[config.mk]
export PLATFORM = ihp-sg13g2
export DESIGN_NAME = sdft_line_reader_flat
export DESIGN_NICKNAME = d
export VERILOG_FILES = /design/src/rtl/sdft_line_reader_if.sv /design/src/rtl/sdft_line_reader.sv /design/src/flat_wrapper.sv
export SDC_FILE = /design/constraint.sdc
export NUM_CORES = 1
export LEC_CHECK = 0
export ABC_AREA = 1
export BUFFER_PORTS_ARGS = -buffer_cell sg13g2_buf_2
export CAP_MARGIN = 20
export CORE_MARGIN = 20
export CORE_UTILIZATION = 45
export CTS_CLUSTER_SIZE = 5
export DETAILED_ROUTE_END_ITERATION = 8
export GPL_TIMING_DRIVEN = 1
export PLACE_DENSITY = 0.71
export SETUP_SLACK_MARGIN = 0.02
export SYNTH_ARGS = -nofsm -noshare
export SYNTH_HDL_FRONTEND = slang
export SYNTH_SLANG_ARGS = --single-unit
export TNS_END_PERCENT = 10
[constraint.sdc]
create_clock -name clk -period 1.1 [get_ports clk]
set_input_delay 0.22 -clock clk [delete_from_list [all_inputs] [get_ports clk]]
set_output_delay 0.22 -clock clk [all_outputs]
set_load 0.05 [all_outputs]
[src/rtl/sdft_line_reader_if.sv]
// Purpose: bundles the sample strobe, sliding-DFT core handshake and waterfall line-write port.
// Latency: none, wiring only.
// Backpressure: none here; the core paces updates through sdft_ready, and line writes cannot be stalled.
// Ports: master = sdft_line_reader (drives core requests, line writes, overrun);
//        slave  = environment (ADC strobe, core ready/magnitude, line RAM).
interface sdft_line_reader_if #(
    parameter int DATA_W     = 8,
    parameter int FREQ_W     = 16,
    parameter int LIMIT_BINS = 32,
    parameter int PIX_W      = 8
);
    localparam int BIN_ADDR_W = $clog2(LIMIT_BINS);

    logic [DATA_W-1:0]     sample_in;
    logic                  sample_valid;
    logic [DATA_W-1:0]     sdft_sample;
    logic                  sdft_start;
    logic                  sdft_read;
    logic [BIN_ADDR_W-1:0] sdft_bin_addr;
    logic [FREQ_W-1:0]     sdft_bin_out;
    logic                  sdft_ready;
    logic                  line_wr_en;
    logic [BIN_ADDR_W-1:0] line_wr_addr;
    logic [PIX_W-1:0]      line_wr_data;
    logic                  line_done;
    logic                  overrun;

    modport master (
        input  sample_in, sample_valid, sdft_bin_out, sdft_ready,
        output sdft_sample, sdft_start, sdft_read, sdft_bin_addr,
               line_wr_en, line_wr_addr, line_wr_data, line_done, overrun
    );

    modport slave (
        output sample_in, sample_valid, sdft_bin_out, sdft_ready,
        input  sdft_sample, sdft_start, sdft_read, sdft_bin_addr,
               line_wr_en, line_wr_addr, line_wr_data, line_done, overrun
    );
endinterface

[src/rtl/sdft_line_reader.sv]
// Purpose: feeds ADC samples to the sliding-DFT core and, every LINE_EVERY updates, sweeps its bins into a waterfall line.
// Latency: sample strobe to sdft_start 2 cycles when idle; bin k written READ_LAT+1 cycles after its address is presented.
// Backpressure: one-deep pending sample while the core is busy; a further arrival is dropped and flagged on overrun.
// Ports: clk, reset_n (async active-low); bus = sdft_line_reader_if.master (sample in, core start/read/bin port,
//        line write port, line_done and overrun pulses).
module sdft_line_reader #(
    parameter int DATA_W     = 8,
    parameter int FREQ_W     = 16,
    parameter int LIMIT_BINS = 32,
    parameter int PIX_W      = 8,
    parameter int PIX_SHIFT  = 4,
    parameter int LINE_EVERY = 16,
    parameter int READ_LAT   = 2
) (
    input  logic                 clk,
    input  logic                 reset_n,
    sdft_line_reader_if.master   bus
);
    localparam int BIN_ADDR_W = $clog2(LIMIT_BINS);
    localparam int CNT_W      = $clog2(LINE_EVERY);
    localparam int SWEEP_LEN  = LIMIT_BINS + READ_LAT;
    localparam int SW_W       = $clog2(SWEEP_LEN);
    localparam int PIX_MAX    = (2 ** PIX_W) - 1;

    typedef enum logic [2:0] {
        ST_IDLE,
        ST_LAUNCH,
        ST_SKIP,
        ST_BUSY,
        ST_READ_ON,
        ST_SWEEP
    } state_t;

    state_t                state, state_nxt;
    logic                  pend_vld;
    logic [DATA_W-1:0]     pend_dat;
    logic [DATA_W-1:0]     sample_q;
    logic [CNT_W-1:0]      upd_cnt;
    logic [SW_W-1:0]       sw_cnt;
    logic                  wr_en_q;
    logic [BIN_ADDR_W-1:0] wr_addr_q;
    logic [PIX_W-1:0]      wr_data_q;
    logic                  done_q;
    logic                  overrun_q;

    logic                  cnt_wrap;
    logic                  sweep_last;
    logic                  capture;
    logic [SW_W-1:0]       cap_k;
    logic [FREQ_W-1:0]     mag_shr;
    logic [PIX_W-1:0]      pix;
    logic [BIN_ADDR_W-1:0] bin_addr;

    assign cnt_wrap   = (upd_cnt == CNT_W'(LINE_EVERY - 1));
    assign sweep_last = (sw_cnt == SW_W'(SWEEP_LEN - 1));
    // The first READ_LAT sweep cycles only fill the core's read pipeline.
    assign capture    = (state == ST_SWEEP) && (sw_cnt >= SW_W'(READ_LAT));
    assign cap_k      = sw_cnt - SW_W'(READ_LAT);

    assign mag_shr = bus.sdft_bin_out >> PIX_SHIFT;
    assign pix     = (mag_shr > FREQ_W'(PIX_MAX)) ? PIX_W'(PIX_MAX) : mag_shr[PIX_W-1:0];

    // Address tracks the sweep cycle and parks on the last bin while the pipeline drains.
    always_comb begin
        bin_addr = '0;
        if (state == ST_SWEEP) begin
            if (sw_cnt >= SW_W'(LIMIT_BINS - 1)) begin
                bin_addr = BIN_ADDR_W'(LIMIT_BINS - 1);
            end else begin
                bin_addr = sw_cnt[BIN_ADDR_W-1:0];
            end
        end
    end

    always_comb begin
        state_nxt = state;
        case (state)
            ST_IDLE:    if (pend_vld && bus.sdft_ready) state_nxt = ST_LAUNCH;
            ST_LAUNCH:  state_nxt = ST_SKIP;
            // The core still shows ready in the cycle it takes start; give it one cycle to drop it.
            ST_SKIP:    state_nxt = ST_BUSY;
            ST_BUSY:    if (bus.sdft_ready) state_nxt = cnt_wrap ? ST_READ_ON : ST_IDLE;
            ST_READ_ON: state_nxt = ST_SWEEP;
            ST_SWEEP:   if (sweep_last) state_nxt = ST_IDLE;
            default:    state_nxt = ST_IDLE;
        endcase
    end

    always_ff @(posedge clk or negedge reset_n) begin
        if (!reset_n) begin
            state     <= ST_IDLE;
            pend_vld  <= 1'b0;
            pend_dat  <= '0;
            sample_q  <= '0;
            upd_cnt   <= '0;
            sw_cnt    <= '0;
            wr_en_q   <= 1'b0;
            wr_addr_q <= '0;
            wr_data_q <= '0;
            done_q    <= 1'b0;
            overrun_q <= 1'b0;
        end else begin
            state     <= state_nxt;
            overrun_q <= 1'b0;

            // LAUNCH consumes the pending slot, so an arrival that same cycle simply refills it.
            if (state == ST_LAUNCH) begin
                pend_vld <= bus.sample_valid;
                if (bus.sample_valid) begin
                    pend_dat <= bus.sample_in;
                end
            end else if (bus.sample_valid) begin
                if (!pend_vld) begin
                    pend_vld <= 1'b1;
                    pend_dat <= bus.sample_in;
                end else begin
                    overrun_q <= 1'b1;
                end
            end

            if ((state == ST_IDLE) && (state_nxt == ST_LAUNCH)) begin
                sample_q <= pend_dat;
            end

            if ((state == ST_BUSY) && bus.sdft_ready) begin
                upd_cnt <= cnt_wrap ? '0 : upd_cnt + 1'b1;
            end

            sw_cnt <= ((state == ST_SWEEP) && !sweep_last) ? sw_cnt + 1'b1 : '0;

            wr_en_q <= capture;
            if (capture) begin
                wr_addr_q <= cap_k[BIN_ADDR_W-1:0];
                wr_data_q <= pix;
            end

            done_q <= (state == ST_SWEEP) && sweep_last;
        end
    end

    assign bus.sdft_sample   = sample_q;
    assign bus.sdft_start    = (state == ST_LAUNCH);
    assign bus.sdft_read     = (state == ST_READ_ON) || (state == ST_SWEEP);
    assign bus.sdft_bin_addr = bin_addr;
    assign bus.line_wr_en    = wr_en_q;
    assign bus.line_wr_addr  = wr_addr_q;
    assign bus.line_wr_data  = wr_data_q;
    assign bus.line_done     = done_q;
    assign bus.overrun       = overrun_q;
endmodule
[src/flat_wrapper.sv]
// flat-port wrapper written by rule: the top's interface ports become plain ports
module sdft_line_reader_flat 
#(
    parameter int DATA_W     = 8,
    parameter int FREQ_W     = 16,
    parameter int LIMIT_BINS = 32,
    parameter int PIX_W      = 8,
    parameter int PIX_SHIFT  = 4,
    parameter int LINE_EVERY = 16,
    parameter int READ_LAT   = 2
)
  (clk, reset_n, bus_sample_in, bus_sample_valid, bus_sdft_bin_out, bus_sdft_ready, bus_sdft_sample, bus_sdft_start, bus_sdft_read, bus_sdft_bin_addr, bus_line_wr_en, bus_line_wr_addr, bus_line_wr_data, bus_line_done, bus_overrun);
  sdft_line_reader_if #(.DATA_W(DATA_W), .FREQ_W(FREQ_W), .LIMIT_BINS(LIMIT_BINS), .PIX_W(PIX_W)) bus_i ();
  input  logic clk;
  input  logic reset_n;
  input wire logic [$bits(bus_i.sample_in)-1:0] bus_sample_in;
  input wire logic [$bits(bus_i.sample_valid)-1:0] bus_sample_valid;
  input wire logic [$bits(bus_i.sdft_bin_out)-1:0] bus_sdft_bin_out;
  input wire logic [$bits(bus_i.sdft_ready)-1:0] bus_sdft_ready;
  output wire logic [$bits(bus_i.sdft_sample)-1:0] bus_sdft_sample;
  output wire logic [$bits(bus_i.sdft_start)-1:0] bus_sdft_start;
  output wire logic [$bits(bus_i.sdft_read)-1:0] bus_sdft_read;
  output wire logic [$bits(bus_i.sdft_bin_addr)-1:0] bus_sdft_bin_addr;
  output wire logic [$bits(bus_i.line_wr_en)-1:0] bus_line_wr_en;
  output wire logic [$bits(bus_i.line_wr_addr)-1:0] bus_line_wr_addr;
  output wire logic [$bits(bus_i.line_wr_data)-1:0] bus_line_wr_data;
  output wire logic [$bits(bus_i.line_done)-1:0] bus_line_done;
  output wire logic [$bits(bus_i.overrun)-1:0] bus_overrun;
  assign bus_i.sample_in = bus_sample_in;
  assign bus_i.sample_valid = bus_sample_valid;
  assign bus_i.sdft_bin_out = bus_sdft_bin_out;
  assign bus_i.sdft_ready = bus_sdft_ready;
  assign bus_sdft_sample = bus_i.sdft_sample;
  assign bus_sdft_start = bus_i.sdft_start;
  assign bus_sdft_read = bus_i.sdft_read;
  assign bus_sdft_bin_addr = bus_i.sdft_bin_addr;
  assign bus_line_wr_en = bus_i.line_wr_en;
  assign bus_line_wr_addr = bus_i.line_wr_addr;
  assign bus_line_wr_data = bus_i.line_wr_data;
  assign bus_line_done = bus_i.line_done;
  assign bus_overrun = bus_i.overrun;
  sdft_line_reader #(.DATA_W(DATA_W), .FREQ_W(FREQ_W), .LIMIT_BINS(LIMIT_BINS), .PIX_W(PIX_W), .PIX_SHIFT(PIX_SHIFT), .LINE_EVERY(LINE_EVERY), .READ_LAT(READ_LAT)) u_core (.clk(clk), .reset_n(reset_n), .bus(bus_i));
endmodule
# --- Yosys cells after proc, flatten, opt, wreduce, memory -nomap -nowiden ---
# Cells that the tools add are included.
totals:
  regBits: 46
  inputBits: 28
  out_inout_bits: 31
  elab_cells: 56
op_classes:
  n_addsub: 3
  order_cmp: 3
  n_eq_ne: 9
  muxes: 19
  n_reduce_logical: 11
op_table:
  columns: ["cell", "count"]
  rows:
  - ["8-bit two-way mux", 5]
  - ["3-bit case mux with 6 select lines", 1]
  - ["12-bit by 8-bit > comparator with 1-bit output (second input constant)", 1]
  - ["3-bit two-way mux", 4]
  - ["5-bit two-way mux", 2]
  - ["6-bit by 1-bit adder with 6-bit output (second input constant)", 1]
  - ["3-bit by 1-bit equality test with 1-bit output (second input constant)", 2]
  - ["3-bit by 2-bit equality test with 1-bit output (second input constant)", 2]
  - ["3-bit equality test (second input constant)", 2]
  - ["6-bit equality test (second input constant)", 1]
  - ["6-bit by 2-bit >= comparator with 1-bit output (second input constant)", 1]
  - ["6-bit by 5-bit >= comparator with 1-bit output (second input constant)", 1]
  - ["1-bit logical AND", 6]
  - ["6-bit two-way mux", 1]
  - ["1-bit two-way mux", 5]
  - ["5-bit by 2-bit subtractor with 5-bit output (second input constant)", 1]
  - ["4-bit by 1-bit adder with 4-bit output (second input constant)", 1]
  - ["4-bit equality test (second input constant)", 1]
  - ["4-bit two-way mux", 1]
  - ["3-bit logical NOT", 1]
  - ["2-bit inequality test (second input constant)", 1]
  - ["2-bit AND reduction", 1]
  - ["2-bit nonzero test", 1]
  - ["1-bit logical NOT", 1]
  - ["1-bit logical OR", 1]

# --- Depth between registers and ports, before layout ---
# Gate-level depths: netlist of run 1.
depth:
  word_depth: 6
  ltp_mapped: 8
  mapped_depth_nobuf: 7

# --- Worst setup path before layout of run 1 ---
# No wires, ideal clock.
synth_path:
  path_type: "register to output"
  from: "register u_core.state[2]"
  to: "output port bus_sdft_bin_addr[0]"
  arrival_ns: 1.016
  t_required_ns: 0.880
  path_slack_ns: -0.136
  stages_incl_launch_ff: 5
  path_buffers: 0
  cell_sequence: "dfrbpq_1 inv_4 nor2_2 nand2_2 a21oi_1"
synth_via:
  elab_chain_len: 2
synth_rtl:
  columns: ["element", "line", "rtl"]
  rows:
  - ["start, declared", "sdft_line_reader.sv:34", "state_t state, state_nxt;"]
  - ["start signal, assigned", "sdft_line_reader.sv:103", "state <= state_nxt;"]
  - ["3-bit equality test", "sdft_line_reader.sv:66", "if (state == ST_SWEEP) begin"]
  - ["5-bit two-way mux", "sdft_line_reader.sv:66", null]
  - ["end, declared", "flat_wrapper.sv:23", "output wire logic [$bits(bus_i.sdft_bin_addr)-1:0] bus_sdft_bin_addr;"]
# Every way passes these cells.

# --- Worst setup path in the final report of run 1 ---
layout_path:
  from: "register u_core.state[2]"
  to: "output port bus_sdft_bin_addr[1]"
# The elaborated chain is that of the path after synthesis.

==> results.md, run 1 <==
* Pins over their fanout limit at 0
* Critical path buffers and inverters at 3
* Fin crit share at 0.984
* Worst Tran Pin Value at 229 ps
* Total CTS buffers at 9
* Total negative slack at 0 ps
* Crit path kind: flip-flop to primary output
* Drt drc at 0
* Metal4 WL post-DR at 56 um
* Buffers on Ports at 54
* Comb pwr share at 0.199
* LEAKAGE at between 0.2 and 0.25 uW
* Die area at 0.0170 mm2
* Longest Clk Path Bufs at 2
* F_max at 924 MHz
* Distinct cells, synth at 23
* Startpoint types: flip-flop
* CP Cell Sequence: inv_4 -> nor2_2 -> nand2_2 -> buf_4 -> a21oi_2 -> buf_8
* Ant. Diodes at 0
* Mapped Area at approximately 0.0037 mm2
* CP max FO at 4
* Seq cells post-synth at 46
* Sequential share of the synthesized area at 0.615
* Fin worst setup slack at 17.4 ps
* Clock power share at 0.158
* Critical path's slowest cell: dfrbpq_2
* CP Data Arrival Time at 860 ps
* Worst-Skew Late Latency at 230 ps
* Flop2flop setup slack at 120 ps
* Number of clock sinks at 46
* Row Count at 23
* Routed Antenna Nets at 0
* Drt total wl at between 6000 and 7000 um
* Slowest cell delay on critical path at about 200 ps
* GRT overflow at 0
* Final core utilization at 0.587
* Pre-CTS WS at 82.9 ps
* Reg power frac at 0.642
* Htree depth at 3
* Status: finished clean
* Initial core utilization at 0.469
* Largest net degree at the start of global routing at 9
* Int Power at 3480 uW
* Ys Warns at 1
* Delay-heaviest family, CP: buffers and inverters
* Fin crit period at around 1100 ps
* Dpl hpwl at 4820 um
* Max transition margin at 0.909
* Initial DRT Pass Iterations at 4
* Initial DRC Count at 68
* Endpoints failing hold at 0
* Initial antenna violation count at 0
* Pwr Density at ~990 mW/mm2
* Area growth from synthesis to layout at 25.1%
* Root Driver: buf_4
* Maximum VDD drop at 0.0114 V
* Via count at roughly 1500
* Metal2 WL at 3340 um
* Tap Cells at 0
* Vias per cell at 5.12
* Fin Clk Skew at roughly 5.7 ps
* Core area at 0.00780 mm2
* Sw power at approximately 1100 uW
* Unrepaired setup endpoints after global routing: yes
* Maxcap violations at 0
* Hold-fix buffers at CTS at 0
* Gpl congestion at 0.545
* Top layer in use: Metal4
* First-pass GRT wire length at 9710 um
* Metal3 WL at 2840 um
* Min-Delay Path Class: input pin to flip-flop
* Layout Nets at 315
* Number of global-route vias before repair at 1532
* CTS tree: done
* Switching Share at 0.232
* Fillers at 437
* CP Capture Type: primary output
* Pins Over Slew Limit at 0
* Chip width at 130 um
* Global router's overall resource usage at 0.0521
* WL/cell at around 21 um
* Final setup fails at 0
* Share of layout cells above drive strength 1 at 0.284
* Mapped Nets at 230
* Die Y at 130 um
* CTS clk-pin slew, worst paths at about 40 ps
* Syn avg cell area at 18.1 um2
* Boundary pin count at 59
* Required time of the critical path at around 900 ps
* Syn Inst Count at between 200 and 250
-- cell type report --
type / count / area, um2 / area share
Timing Repair Buffer: 78 / 780 / 0.170
Sequential cell: 46 / 2260 / 0.493
Clock inverter: 2 / 10.9 / 0.00238
Inverter: 23 / 136 / 0.0297
Clock buffer: 14 / 167 / 0.0365
Multi-Input combinational cell: 129 / 1230 / 0.268
-- synthesized netlist by cell type --
master	instances	share of area
nand2_1	34	0.067
buf_8	2	0.013
xor2_1	3	0.012
buf_2	1	0.0025
xnor2_1	5	0.020
a21oi_1	6	0.015
inv_1	21	0.031
a22oi_1	1	0.0030
and3_1	1	0.0035
mux2_1	8	0.040
nor2_2	1	0.0030
nor3_1	1	0.0025
nand2b_1	1	0.0025
dfrbpq_1	46	0.62
inv_4	2	0.0059
nor3_2	1	0.0045
nand3_1	9	0.022
o21ai_1	22	0.055
nand2_2	4	0.012
buf_4	1	0.0040
nor2b_1	4	0.0099
nor2_1	27	0.054
nand3b_1	1	0.0035
-- state kept, by name, indices dropped and copies added (netlist names) --
| signal | count |
|---|---|
| u_core.bus.line_wr_addr | 5 |
| u_core.bus.line_wr_en | 1 |
| u_core.pend_vld | 1 |
| u_core.bus.line_done | 1 |
| u_core.bus.sdft_sample | 8 |
| u_core.sw_cnt | 6 |
| u_core.state | 3 |
| u_core.upd_cnt | 4 |
| u_core.bus.line_wr_data | 8 |
| u_core.bus.overrun | 1 |
| u_core.pend_dat | 8 |
-- logic make-up after synthesis --
logic type                after synthesis  share of synthesized area
AOI/OAI and AO/OA                      29                     0.0723
xor gates and xnor gates                8                     0.0317
buffers and inverters                  27                     0.0565
DFF                                    46                      0.615
muxes                                   8                     0.0396
and+or+nand+nor                        84                      0.184
-- worst min-delay path: cells and delay by family --
family	cells	cell delay, ps
buffers and inverters	2	90
AO/OA/AOI/OAI	1	50
-- routing by layer --
metal	up-vias	global-route usage
Metal4	0	0
Metal3	8	0.0843
Metal5	-	0
Metal1	860	-
Metal2	627	0.130
-- power by group through the flow --
stage	logic, uW	clock network [uW]	registers, uW
5_1_grt	977	809	2940
3_5_place_dp	902	0	2940
4_1_cts	909	748	2910
6_report	903	718	2910
2_1_floorplan	406	0	3140
3_3_place_gp	879	0	2930
-- repair_timing --
action	in CTS	in global routing
pin swaps	1	0
setup buffers	5	1
setup endpoints to repair	6	6
endpoints found under the hold margin	0	0
resized for setup	10	3
-- final timing paths --
path / start / endpoint / cells past startpoint
max: u_core.state[2] / bus_sdft_bin_addr[1] / 6
min: bus_sample_in[1] / u_core.pend_dat[1] / 3
max reg2reg: u_core.sw_cnt[2] / u_core.bus.line_wr_data[7] / 6
min reg2reg: u_core.pend_dat[0] / u_core.pend_dat[0] / 2
max in group asynchronous: reset_n / u_core.sw_cnt[2] / 2
min in group asynchronous: reset_n / u_core.bus.line_wr_data[2] / 1
-- per-stage QoR --
stage	cells	area (um2)	power [uW]	hold WS, ps
CTS	291	4560	4570	153
detailed placement	270	4260	3840	278
finish	292	4580	4530	165
global placement	270	4260	3810	274
floorplan	202	3690	3540	261
global route	292	4580	4730	149
-- placed cells by master, fill, tap and decap left out, drive strengths merged, types with 2 or more instances in the layout --
cell type | Yosys | routed
buf | 4 | 92
dfrbpq | 46 | 46
nand2 | 38 | 38
nor2 | 28 | 28
inv | 23 | 25
o21ai | 22 | 22
nand3 | 9 | 9
mux2 | 8 | 8
a21oi | 6 | 6
xnor2 | 5 | 5
nor2b | 4 | 4
xor2 | 3 | 3
nor3 | 2 | 2
(Power assumes the default switching activity.)
==> run 2, diff against run 1 <==
==> constraint.sdc (replaced) <==
create_clock -name clk -period 1.1 [get_ports clk]
set_input_delay 0 -clock clk [delete_from_list [all_inputs] [get_ports clk]]
set_output_delay 0 -clock clk [all_outputs]
set_load 0.05 [all_outputs]
==> results.md, run 2 (synthesized netlist as in run 1, its figures left out) <==
* Startpoint types: flip-flop
* Metal3 usage at 0.0827 (-0.00164)
* Non-Filler Instances at 305 (+4.5%)
* Routed Antenna Nets at 0 (unchanged)
* CP Capture Type: primary output
* Fin crit period at 986 ps (-96.7 ps)
* Flop2flop setup slack at 160 ps (+40 ps)
* Reg power frac at 0.637 (-0.005)
* CP max FO at 8 (+4)
* Root Driver: buf_4
* Status: finished clean
* LEAKAGE at 0.222 uW (-2.3%)
* Fillers at 419 (-4.1%)
* Hold Path End: u_core.upd_cnt[0]
* Die Y at 130 um (unchanged)
* Area growth from synthesis to layout at 29.3%
* RR Startpoint: u_core.sw_cnt[2]
* Gpl congestion at 0.525 (-3.7%)
* Buffers on Ports at 54 (unchanged)
* Dpl hpwl at 4760 um (-1.2%)
* Required time of the critical path at 1100 ps (+220 ps)
* Hold path start: bus_sdft_ready
* Pins over their fanout limit at 0 (unchanged)
* Min-Delay Path Class: input pin to flip-flop
* GR Layer Usage Metal2 at 0.140 (+0.0102)
* Max transition margin at 0.903 (-0.00583)
* Worst Tran Pin Value at 244 ps (+14.6 ps)
* Global router's overall resource usage at 0.0538 (+0.00171)
* Unrepaired setup endpoints after global routing: yes
* Number of clock sinks at 46 (unchanged)
* Pins Over Slew Limit at 0 (unchanged)
* Initial DRC Count at 47 (-31%)
* F_max at 1010 MHz (+9.8%)
* Share of layout cells above drive strength 1 at 0.249 (-0.0351)
* Row Count at 23 (unchanged)
* Fin Clk Skew at 4.83 ps (-0.843 ps)
* CTS clk-pin slew, worst paths at 50 ps (about the same)
* WL/cell at 20.9 um (-2.0%)
* RR Endpoint: u_core.bus.line_wr_addr[4]
* Sw power at 1070 uW (+1.2%)
* Core area at 0.00780 mm2 (unchanged)
* Leading cell type in the layout, fill and taps excluded: buf_2
* Ant. Diodes at 0 (unchanged)
* Initial DRT Pass Iterations at 5 (+1)
* First-pass GRT wire length at 9970 um (+2.7%)
* Most frequent cells in the layout: buf_2 (53), dfrbpq_1 (45), nand2_1 (34), nor2_1 (27), inv_1 (23)
* Worst-Skew Late Latency at 230 ps (about the same)
* Drt drc at 0 (unchanged)
* Initial core utilization at 0.469 (unchanged)
* Htree depth at 3 (unchanged)
* Vias per cell at 5.02 (-2.0%)
* Crit path kind: flip-flop to primary output
* Global-route layer with the greatest usage: Metal2
* Comb pwr share at 0.202 (+0.003)
* Longest Clk Path Bufs at 2 (unchanged)
* Final core utilization at 0.607 (+0.0198)
* Switching Share at 0.234 (+0.00140)
* Number of global-route vias before repair at 1598 (+4.3%)
* Int Power at 3500 uW (+0.45%)
* CP Data Arrival Time at 990 ps (+130 ps)
* Metal4 global-route usage at 0 (unchanged)
* Boundary pin count at 59 (unchanged)
* Clock power share at 0.161 (+0.003)
* Die area at 0.0170 mm2 (unchanged)
* R2R depth at 6 (unchanged)
* Largest net degree at the start of global routing at 9 (unchanged)
* Fin crit share at 0.896 (-0.0880)
* Maximum VDD drop at 0.00760 V (-33%)
* CTS tree: done
* Via count at 1531 (+2.4%)
* Pwr Density at 963 mW/mm2 (-2.6%)
* Endpoints failing hold at 0 (unchanged)
* Total CTS buffers at 9 (unchanged)
* Initial antenna violation count at 0 (unchanged)
* Maxcap violations at 0 (unchanged)
* Chip width at 130 um (unchanged)
* Hold path depth at 4 (+1)
* Total negative slack at 0 ps (unchanged)
* Tap Cells at 0 (unchanged)
* Drt total wl at 6380 um (+2.3%)
* Worst hold slack at 56.8 ps (-108 ps)
* GRT overflow at 0 (unchanged)
* Final setup fails at 0 (unchanged)
* Layout Nets at 328 (+4.1%)
* Placed cells at 271 (+0.37%)
run 2: cell types whose count changed in the layout (fill, tap and decap cells not counted), sizes merged:
cell,delta
dlygate4sd3,+18
buf,-5
run 2: area by class of cell:
class	count	area [um2]	area share
inverters	23	136	0.0287
clock buffers	14	167	0.0353
multi-input cells	129	1210	0.255
flip-flops and latches	46	2260	0.476
clock inverters	2	10.9	0.00230
repair buffers	91	958	0.202
run 2: layer usage:
layer | wire length [um] | up-vias
Metal5 | 0 | -
Metal1 | - | 884
Metal3 | 2840 | 6
Metal2 | 3490 | 641
Metal4 | 44 | 0
run 2: worst max path at each step:
stage,start,endpoint,slack (ps),cells past startpoint
2_1_floorplan,u_core.state[2],u_core.bus.line_wr_addr[2],20,7
3_3_place_gp,u_core.sw_cnt[2],u_core.bus.line_wr_data[5],200,6
3_5_place_dp,u_core.sw_cnt[2],u_core.bus.line_wr_data[5],170,6
4_1_cts,u_core.state[2],bus_sdft_bin_addr[0],60,6
5_1_grt,u_core.state[2],bus_sdft_bin_addr[0],20,6
6_report,u_core.state[2],bus_sdft_bin_addr[3],110,6
run 2: worst max-delay path, stage by stage, from the launching register on:
cell and delay, ps:
dfrbpq_2 210, inv_4 30, nor2_2 80, nand2_2 90, buf_4 110, a21oi_1 70, buf_2 150
run 2: stage by stage:
stage | instance area, um2 | total power [uW] | worst slack (ps)
2_1_floorplan | 3660 | 3540 | 21.2
3_3_place_gp | 4230 | 3810 | 196
3_5_place_dp | 4230 | 3830 | 174
4_1_cts | 4710 | 4600 | 56.1
5_1_grt | 4730 | 4750 | 16.0
6_report | 4730 | 4560 | 114
run 2: repair_timing:
action / CTS / global route
hold buffers: 18 / 0
resized for setup: 3 / 3
endpoints found under the setup margin: 3 / 5
endpoints found under the hold margin: 19 / 0
setup buffers: 0 / 0
run 2: power by group through the flow:
stage	Combinational, uW	Sequential [uW]	Clock (uW)
6_report	921	2910	734
5_1_grt	994	2940	818
4_1_cts	930	2910	761
3_5_place_dp	887	2940	0
3_3_place_gp	875	2940	0
2_1_floorplan	405	3140	0
==> run 3, diff against run 2 <==
--- a/config.mk
+++ b/config.mk
@@ -13,8 +13,8 @@
 export CTS_CLUSTER_SIZE = 5
 export DETAILED_ROUTE_END_ITERATION = 8
 export GPL_TIMING_DRIVEN = 1
-export PLACE_DENSITY = 0.71
-export SETUP_SLACK_MARGIN = 0.02
+export PLACE_DENSITY = 0.68
+export SETUP_SLACK_MARGIN = 0.2
 export SYNTH_ARGS = -nofsm -noshare
 export SYNTH_HDL_FRONTEND = slang
 export SYNTH_SLANG_ARGS = --single-unit
==> results.md, run 3 (synthesized netlist as in run 1, its figures left out) <==
* Max transition margin at 0.911 (+0.00799)
* Initial DRT Pass Iterations at 4 (-1)
* Critical path buffers and inverters at 3 (unchanged)
* GRT overflow at 0 (unchanged)
* Initial antenna violation count at 0 (unchanged)
* Vias per cell at 5.15 (+2.6%)
* Total CTS buffers at 9 (unchanged)
* Fin crit share at 0.823 (-0.0727)
* Drt drc at 0 (unchanged)
* Initial DRC Count at 79 (+68%)
* Layout Nets at 334 (+1.8%)
* RR Startpoint: u_core.state[2]
* LEAKAGE at 0.215 uW (-2.9%)
* Endpoints failing hold at 0 (unchanged)
* R2R depth at 4 (-2)
* Startpoint types: flip-flop
* Number of global-route vias before repair at 1636 (+2.4%)
* Longest Clk Path Bufs at 2 (unchanged)
* Number of clock sinks at 46 (unchanged)
* Gpl congestion at 0.532 (+1.4%)
* Fin crit period at 906 ps (-80.0 ps)
* Metal3 usage at 0.0841 (+0.00144)
* Total negative slack at 0 ps (unchanged)
* Pins Over Slew Limit at 0 (unchanged)
* Largest net degree at the start of global routing at 9 (unchanged)
* CTS clk-pin slew, worst paths at 40 ps (about the same)
* Maximum VDD drop at 0.0132 V (+74%)
* Global router's overall resource usage at 0.0548 (+0.00100)
* Metal4 global-route usage at 0 (unchanged)
* Dpl hpwl at 4870 um (+2.3%)
* Tap Cells at 0 (unchanged)
* First-pass GRT wire length at 10400 um (+4.5%)
* RR Endpoint: u_core.bus.sdft_sample[2]
* Routed Antenna Nets at 0 (unchanged)
* Fin Clk Skew at 5.35 ps (+0.519 ps)
* Required time of the critical path at 1100 ps (about the same)
* Delay-heaviest family, CP: buffers and inverters
* Worst-Skew Late Latency at 230 ps (about the same)
* CP max FO at 7 (-1)
* Die area at 0.0170 mm2 (unchanged)
* Leading cell type in the layout, fill and taps excluded: buf_2
* Buffers on Ports at 54 (unchanged)
* Global-route layer with the greatest usage: Metal2
* Hold path start: bus_sdft_ready
* CP Data Arrival Time at 910 ps (-80 ps)
* Htree depth at 3 (unchanged)
* GR Layer Usage Metal2 at 0.143 (+0.00276)
* Pwr Density at 941 mW/mm2 (-2.3%)
* Final setup fails at 0 (unchanged)
* CP Cell Sequence: inv_4 -> nor2_2 -> nand2_2 -> buf_8 -> a21oi_2 -> buf_8
* Chip width at 130 um (unchanged)
* Area growth from synthesis to layout at 34.1%
* F_max at 1100 MHz (+8.8%)
* CTS tree: done
* Boundary pin count at 59 (unchanged)
* Most frequent cells in the layout: buf_2 (54), dfrbpq_1 (41), nand2_1 (33), nor2_1 (25), inv_1 (23)
* Pins over their fanout limit at 0 (unchanged)
* Maxcap violations at 0 (unchanged)
* Hold Path End: u_core.upd_cnt[0]
* Hold path depth at 4 (unchanged)
* Crit path kind: flip-flop to primary output
* Worst hold slack at 62.8 ps (+5.93 ps)
* Root Driver: buf_4
* Critical path's slowest cell: dfrbpq_2
* Flop2flop setup slack at 220 ps (+60 ps)
* Min-Delay Path Class: input pin to flip-flop
* Ant. Diodes at 0 (unchanged)
* CP most frequent cell: buf_8
* Drt total wl at 6790 um (+6.4%)
* Worst Tran Pin Value at 224 ps (-20.0 ps)
* Via count at 1601 (+4.6%)
* Slowest cell delay on critical path at 200 ps (about the same)
* WL/cell at 21.8 um (+4.4%)
* Status: finished clean
* CP Capture Type: primary output
* Die Y at 130 um (unchanged)
* Core area at 0.00780 mm2 (unchanged)
* Row Count at 23 (unchanged)
* Unrepaired setup endpoints after global routing: yes
* Share of layout cells above drive strength 1 at 0.299 (+0.0499)
* Initial core utilization at 0.469 (unchanged)
==> run 3: tightest hold or removal path, stage by stage <==
cell,delay (ps)
buf_2,60
nand2_1,40
nor2_1,90
xor2_1,70
==> run 3: how the worst max path moves through the flow <==
stage                                       to  slack, ps        startpoint  cells after the start
finish                    bus_sdft_bin_addr[2]        190   u_core.state[2]                      6
global route              bus_sdft_bin_addr[2]        120   u_core.state[2]                      6
CTS                       bus_sdft_bin_addr[1]        190   u_core.state[2]                      6
detailed placement  u_core.bus.line_wr_data[6]        110  u_core.sw_cnt[2]                      6
global placement    u_core.bus.line_wr_data[3]        150  u_core.sw_cnt[2]                      6
floorplan           u_core.bus.line_wr_data[1]         20   u_core.state[2]                      8
==> run 3: cell type report <==
cell class / count / area [um2]
Clock inverter: 2 / 10.9
Clock buffer: 14 / 167
Multi-Input combinational cell: 129 / 1240
Sequential cell: 46 / 2260
Inverter: 23 / 136
Fill cell: 398 / 2890
Timing Repair Buffer: 97 / 1090
==> run 3: stage by stage <==
stage          setup WS [ps]  cell area (um2)  power, uW  utilization  instances
3_5_place_dp             109             4200       3840        0.538        267
4_1_cts                  186             4850       4630        0.621        308
3_3_place_gp             149             4200       3800        0.538        267
6_report                 194             4910       4620        0.629        311
5_1_grt                  125             4910       4800        0.629        311
2_1_floorplan           25.0             3660       3540            -        202
==> run 3: timing repair <==
item / in CTS / in global routing
setup buffers: 7 / 3
gates resized for setup: 23 / 10
hold endpoints to repair: 21 / 0
pin swaps: 3 / 3
hold buffers: 18 / 0
endpoints found under the setup margin: 24 / 39
==> run 3: where the power goes <==
group          internal, uW  switching [uW]
clock network           357             365
logic                   400             573
registers              2770             159
==> run 3: layer usage <==
metal / up-vias / share of wire / wire length, um
Metal4: 0 / 0.0080 / 54
Metal3: 14 / 0.42 / 2870
Metal2: 691 / 0.57 / 3860
Metal1: 896 / - / -
Metal5: - / 0 / 0
